$ cat src/rtl/pkt_timer_ring.sv
// pkt_timer_ring: timing ring of header records with per-slot countdown timers.
// Inserts land at wr_ptr in ring order, a tick ages every live slot, and
// expired slots are drained one per cycle through a registered valid/ready
// output. The scan for the next expired slot starts at rd_ptr so slots are
// served round-robin. Live slots can be cancelled by index before they expire.
module pkt_timer_ring #(
    parameter int INFO_W = 262,
    parameter int DEPTH  = 16,
    parameter int TM_W   = 6,
    parameter int IDX_W  = $clog2(DEPTH)
) (
    input  logic              clk,
    input  logic              rst_n,
    input  logic              tick,
    input  logic              in_valid,
    output logic              in_ready,
    input  logic [INFO_W-1:0] in_info,
    input  logic [TM_W-1:0]   in_tm,
    output logic [IDX_W-1:0]  in_idx,
    input  logic              cancel_valid,
    input  logic [IDX_W-1:0]  cancel_idx,
    output logic              cancel_hit,
    output logic              out_valid,
    input  logic              out_ready,
    output logic [INFO_W-1:0] out_info,
    output logic [IDX_W-1:0]  out_idx,
    output logic [IDX_W:0]    occupancy
);

    localparam logic [IDX_W-1:0] IDX_ONE  = IDX_W'(1);
    localparam logic [IDX_W-1:0] IDX_ZERO = IDX_W'(0);
    localparam logic [IDX_W:0]   OCC_ONE  = (IDX_W+1)'(1);
    localparam logic [IDX_W:0]   OCC_ZERO = (IDX_W+1)'(0);
    localparam logic [TM_W-1:0]  TM_ONE   = TM_W'(1);
    localparam logic [TM_W-1:0]  TM_ZERO  = TM_W'(0);

    // Slot state
    logic [DEPTH-1:0]  used_q, used_d;
    logic [TM_W-1:0]   tm_q [DEPTH];
    logic [TM_W-1:0]   tm_d [DEPTH];
    logic [INFO_W-1:0] info_mem_q [DEPTH];

    // Ring pointers, output register and status
    logic [IDX_W-1:0]  wr_ptr_q, wr_ptr_d;
    logic [IDX_W-1:0]  rd_ptr_q, rd_ptr_d;
    logic              out_valid_q, out_valid_d;
    logic [INFO_W-1:0] out_info_q, out_info_d;
    logic [IDX_W-1:0]  out_idx_q, out_idx_d;
    logic              cancel_hit_q, cancel_hit_d;
    logic [IDX_W:0]    occupancy_q, occupancy_d;

    // Per-cycle decisions
    logic [DEPTH-1:0]  expired_s;
    logic              sel_found_s;
    logic [IDX_W-1:0]  sel_idx_s;
    logic [IDX_W-1:0]  cand_s;
    logic              load_s;
    logic              ins_s;
    logic              cancel_free_s;

    // in_ready only looks at registered state, never at same-cycle frees.
    assign in_ready   = ~used_q[wr_ptr_q];
    assign in_idx     = wr_ptr_q;
    assign cancel_hit = cancel_hit_q;
    assign out_valid  = out_valid_q;
    assign out_info   = out_info_q;
    assign out_idx    = out_idx_q;
    assign occupancy  = occupancy_q;

    // A slot is expired when it is live and its timer has reached zero.
    always_comb begin
        expired_s = '0;
        for (int i = 0; i < DEPTH; i++) begin
            expired_s[i] = used_q[i] && (tm_q[i] == TM_ZERO);
        end
    end

    // Pick the first expired slot scanning upward from rd_ptr with wrap.
    always_comb begin
        sel_found_s = 1'b0;
        sel_idx_s   = rd_ptr_q;
        cand_s      = rd_ptr_q;
        for (int i = 0; i < DEPTH; i++) begin
            cand_s = rd_ptr_q + IDX_W'(i);
            if (!sel_found_s && expired_s[cand_s]) begin
                sel_found_s = 1'b1;
                sel_idx_s   = cand_s;
            end else begin
                sel_idx_s   = sel_idx_s;
            end
        end
    end

    // Handshake decisions; a load wins over a cancel aimed at the same slot.
    always_comb begin
        load_s        = sel_found_s && (!out_valid_q || out_ready);
        ins_s         = in_valid && !used_q[wr_ptr_q];
        cancel_free_s = cancel_valid && used_q[cancel_idx]
                        && !(load_s && (sel_idx_s == cancel_idx));
    end

    // Next slot flags and timers; a slot being written takes in_tm unaged.
    always_comb begin
        used_d = used_q;
        for (int i = 0; i < DEPTH; i++) begin
            tm_d[i] = tm_q[i];
            if (ins_s && (wr_ptr_q == IDX_W'(i))) begin
                used_d[i] = 1'b1;
                tm_d[i]   = in_tm;
            end else if ((load_s && (sel_idx_s == IDX_W'(i)))
                         || (cancel_free_s && (cancel_idx == IDX_W'(i)))) begin
                used_d[i] = 1'b0;
                tm_d[i]   = tm_q[i];
            end else if (tick && used_q[i] && (tm_q[i] != TM_ZERO)) begin
                used_d[i] = used_q[i];
                tm_d[i]   = tm_q[i] - TM_ONE;
            end else begin
                used_d[i] = used_q[i];
                tm_d[i]   = tm_q[i];
            end
        end
    end

    // Next pointers, occupancy, cancel pulse and output register contents.
    always_comb begin
        wr_ptr_d     = ins_s  ? (wr_ptr_q + IDX_ONE)  : wr_ptr_q;
        rd_ptr_d     = load_s ? (sel_idx_s + IDX_ONE) : rd_ptr_q;
        occupancy_d  = occupancy_q
                       + (ins_s         ? OCC_ONE : OCC_ZERO)
                       - (load_s        ? OCC_ONE : OCC_ZERO)
                       - (cancel_free_s ? OCC_ONE : OCC_ZERO);
        cancel_hit_d = cancel_free_s;
        out_valid_d  = out_valid_q;
        out_info_d   = out_info_q;
        out_idx_d    = out_idx_q;
        if (load_s) begin
            out_valid_d = 1'b1;
            out_info_d  = info_mem_q[sel_idx_s];
            out_idx_d   = sel_idx_s;
        end else if (out_valid_q && out_ready) begin
            out_valid_d = 1'b0;
        end else begin
            out_valid_d = out_valid_q;
        end
    end

    // Record payload storage; contents are meaningless while a slot is free.
    always_ff @(posedge clk) begin
        if (ins_s) begin
            info_mem_q[wr_ptr_q] <= in_info;
        end
    end

    // Control state with synchronous active-low reset.
    always_ff @(posedge clk) begin
        if (!rst_n) begin
            used_q       <= '0;
            wr_ptr_q     <= IDX_ZERO;
            rd_ptr_q     <= IDX_ZERO;
            out_valid_q  <= 1'b0;
            out_info_q   <= '0;
            out_idx_q    <= IDX_ZERO;
            cancel_hit_q <= 1'b0;
            occupancy_q  <= OCC_ZERO;
            for (int i = 0; i < DEPTH; i++) begin
                tm_q[i] <= TM_ZERO;
            end
        end else begin
            used_q       <= used_d;
            wr_ptr_q     <= wr_ptr_d;
            rd_ptr_q     <= rd_ptr_d;
            out_valid_q  <= out_valid_d;
            out_info_q   <= out_info_d;
            out_idx_q    <= out_idx_d;
            cancel_hit_q <= cancel_hit_d;
            occupancy_q  <= occupancy_d;
            for (int i = 0; i < DEPTH; i++) begin
                tm_q[i] <= tm_d[i];
            end
        end
    end

endmodule

$ cat config.mk
export PLATFORM = ihp-sg13g2
export DESIGN_NAME = pkt_timer_ring
export DESIGN_NICKNAME = d
export VERILOG_FILES = /design/src/rtl/pkt_timer_ring.sv
export SDC_FILE = /design/constraint.sdc
export NUM_CORES = 2
export LEC_CHECK = 0
export ABC_AREA = 1
export BUFFER_PORTS_ARGS = -buffer_cell sg13g2_buf_2
export CAP_MARGIN = 10
export CORE_MARGIN = 25
export CORE_UTILIZATION = 60
export CTS_BUF_LIST = sg13g2_buf_4 sg13g2_buf_8
export CTS_CLUSTER_DIAMETER = 80
export CTS_CLUSTER_SIZE = 6
export DETAILED_ROUTE_END_ITERATION = 12
export GPL_TIMING_DRIVEN = 0
export PLACE_DENSITY_LB_ADDON = 0.15
export SLEW_MARGIN = 20
export SYNTH_ARGS = -nofsm -noshare
export SYNTH_HDL_FRONTEND = slang
export SYNTH_MEMORY_MAX_BITS = 65536
export SYNTH_SLANG_ARGS = --single-unit
$ cat constraint.sdc
create_clock -name clk -period 8.25 [get_ports clk]
set_input_delay 0.4125 -clock clk [delete_from_list [all_inputs] [get_ports clk]]
set_output_delay 0.4125 -clock clk [all_outputs]
set_load 0.01 [all_outputs]
==> out/results.ini <==
[clocking]
insertion_delay_ps = 690
cts_resized = 0
cts_made_buffers = 963
clk_pin_slew_ps = 30
cts_sinks = 4585
ctsHoldBuffers = 245
htreeDepth = 7
clock_path_buffers = 5
postCtsSetupRepairBufs = 0
cts_tree = done
root_buffer = buf_8

[detailed_routing]
drt-total-wl_um = 1540000
dr_total_vias = 212439
vias_per_cell = 7.32
wl_per_cell_um = 53.2
drtAntennaViolNets = 0
dr_wl_metal4_um = 304000
drt_iter0_drc = 32325
drc = 0
wl_metal2_um = 527000
dr.pass1.iters = 9
wl_metal3_um = 660000

[yosys]
yosys.cell_count.top_type = dfrbpq_1
netlist_instances = 20746
synth_area_leaders = dfrbpq_1 (62%), o21ai_1 (11%), nand2_1 (8.7%)
yosys.area.top_type = dfrbpq_1
synth-seq-area-share_pct = 61.7
synth-seq-cells = 4585
synth_area_mm2 = 0.364
synth.distinct_cells = 37
yosys_most_used_dff = dfrbpq_1
synthTopCellsByCount = dfrbpq_1 (4,585), o21ai_1 (4,436), nand2_1 (4,351), a22oi_1 (2,114), a21oi_1 (1,722)
yosysWarningCount = 1
synth_top_area_share_pct = 61.7
syn_area_per_cell_um2 = 17.6

[worst_setup_path]
critPathBufInv = 17
required_ps = 8790
cp-end-kind = register
ff2ff_path_depth = 41
slowest_delay_ps = 750
cp_slowest_cell = buf_1
cp_common_cell = buf_1
rrSetupSlack_ps = 1490
r2r-start = rd_ptr_q[1]$_SDFFE_PN0P_
worstPathMaxFanout = 8
crit_arrival_ps = 7300
start_kind = register
timing.rr.end = out_info[103]$_SDFFE_PN0P_
critPathTopFamily = buffers and inverters
path_class = register to register

[placed_design]
place_hpwl_um = 1210000
port_buffers = 544
gp_congestion = 0.571

[grt]
antenna_found_initial = 79
grt_usage_pct = 27.5
grt_max_degree = 17
grt_pass1_vias = 188526
grt_first_pass_wirelength_um = 1990000
overflow = 0

[hold_path]
holdPathEnd = tm_q[0][36]$_SDFFE_PN0P_
holdCritStartpoint = tick
min_delay_path_depth = 5
hold_class = input port to register

[sta]
tns_ps = 0
finalClockSkew_ps = 28.4
rsz0062_at_grt = no
drv_fanout = 22
drv_slew = 0
timing_hold_violations_final = 0
fmax_mhz = 148
maxSlewHeadroom_pct = 53.1
worst_slew_pin_slew_ps = 1180
layout_min_cycle_time_ps = 6760
period_share_pct = 81.9
finalSetupViolations = 0

[floorplan]
die_x_um = 829
start_util_pct = 60.4
core_area_mm2 = 0.603
dieArea_mm2 = 0.687
n_tap_cell = 0
rows = 205
io_pins = 556
dieHeight_um = 829

[final_layout]
final-seq-area_mm2 = 0.225
multi_input_area_mm2 = 0.120
syn2layout_area_growth_pct = 21.7
drive_above_1_share_pct = 7.18
nets = 29161
fillers = 26765

[status]
violations = fanout limit
status = finished, violations left

[run]
cap_violations = 0

per-stage QoR:
stage | cells | instance area [um2] | setup WS [ps] | hold WS, ps | util, %
after floorplan | 25330 | 397000 | 4960 | 268 | -
after global placement | 25874 | 402000 | 2860 | 277 | 66.7
after detailed placement | 27656 | 415000 | 1770 | 281 | 68.9
after CTS | 28871 | 442000 | 1740 | 0.516 | 73.3
after global routing | 28942 | 443000 | 1430 | 4.62 | 73.4
final | 29020 | 443000 | 1490 | 198 | 73.5
layout make-up:
class	instances	area share, %
Antenna cell	132	0.162
Multi-Input combinational cell	13638	27.1
Tie cell	4585	7.51
Inverter	407	0.511
Clock inverter	3	0.00450
Clock buffer	967	5.15
Buffer	2115	3.93
Sequential cell	4585	50.7
Timing Repair Buffer	2588	5.01
placed cells by master (no fill, tap or decap), drive strengths merged, types with 2 or more instances in the layout:
cell type,instances
nor3,153
a21o,16
dfrbpq,4585
antennanp,132
dlygate4sd3,260
or2,5
nor2,402
buf,5410
a22oi,2114
and2,6
nand2b,16
nand3b,32
nor2b,23
tiehi,4585
nand3,136
xor2,5
o21ai,4436
inv,410
nor4,135
nand2,4396
xnor2,27
nand4,4
a221oi,2
a21oi,1728
kinds of logic (layout without fill, tap and decap cells):
family	count (synthesis)	in the layout	share of synthesized area, %
muxes	1	1	0.00498
buffers and inverters	2522	6080	5.41
and+or+nand+nor	5309	5309	11.0
DFF	4585	4585	61.7
xor gates and xnor gates	32	32	0.128
AOI/OAI and AO/OA	8296	8296	21.7
other	1	4717	0.00199
worst max-delay path by stage:
stage / slack [ps] / to / from / depth (start not counted)
after floorplan: 4960 / occupancy[4]$_SDFF_PN0_ / rd_ptr_q[1]$_SDFFE_PN0P_ / 43
after global placement: 2860 / out_info[126]$_SDFFE_PN0P_ / rd_ptr_q[1]$_SDFFE_PN0P_ / 37
after detailed placement: 1770 / out_info[126]$_SDFFE_PN0P_ / rd_ptr_q[1]$_SDFFE_PN0P_ / 41
after CTS: 1740 / out_info[126]$_SDFFE_PN0P_ / rd_ptr_q[1]$_SDFFE_PN0P_ / 41
after global routing: 1430 / out_info[103]$_SDFFE_PN0P_ / rd_ptr_q[1]$_SDFFE_PN0P_ / 41
final: 1490 / out_info[103]$_SDFFE_PN0P_ / rd_ptr_q[1]$_SDFFE_PN0P_ / 41
sequential cells by signal, summed over array words and instances (netlist names):
register	flops
out_idx	4
rd_ptr_q	4
tm_q	96
in_idx	4
info_mem_q	4192
out_valid	1
used_q	16
cancel_hit	1
occupancy	5
out_info	262
layer usage:
| metal | track usage (%) | vias up | share of wire (%) |
|---|---|---|---|
| Metal1 | - | 88132 | - |
| Metal2 | 53.7 | 99119 | 34 |
| Metal3 | 43.7 | 22202 | 43 |
| Metal4 | 11.8 | 2986 | 20 |
| Metal5 | 2.38 | - | 3.4 |
tightest hold or removal path: stages:
cell and delay, ps:
buf_1 160, nand2_1 80, o21ai_1 60, nand2_1 70, a21oi_1 70
Power is left out: the tool's default activity adds up to more than one toggle a clock period on the data nets, which glitch-free logic cannot reach.
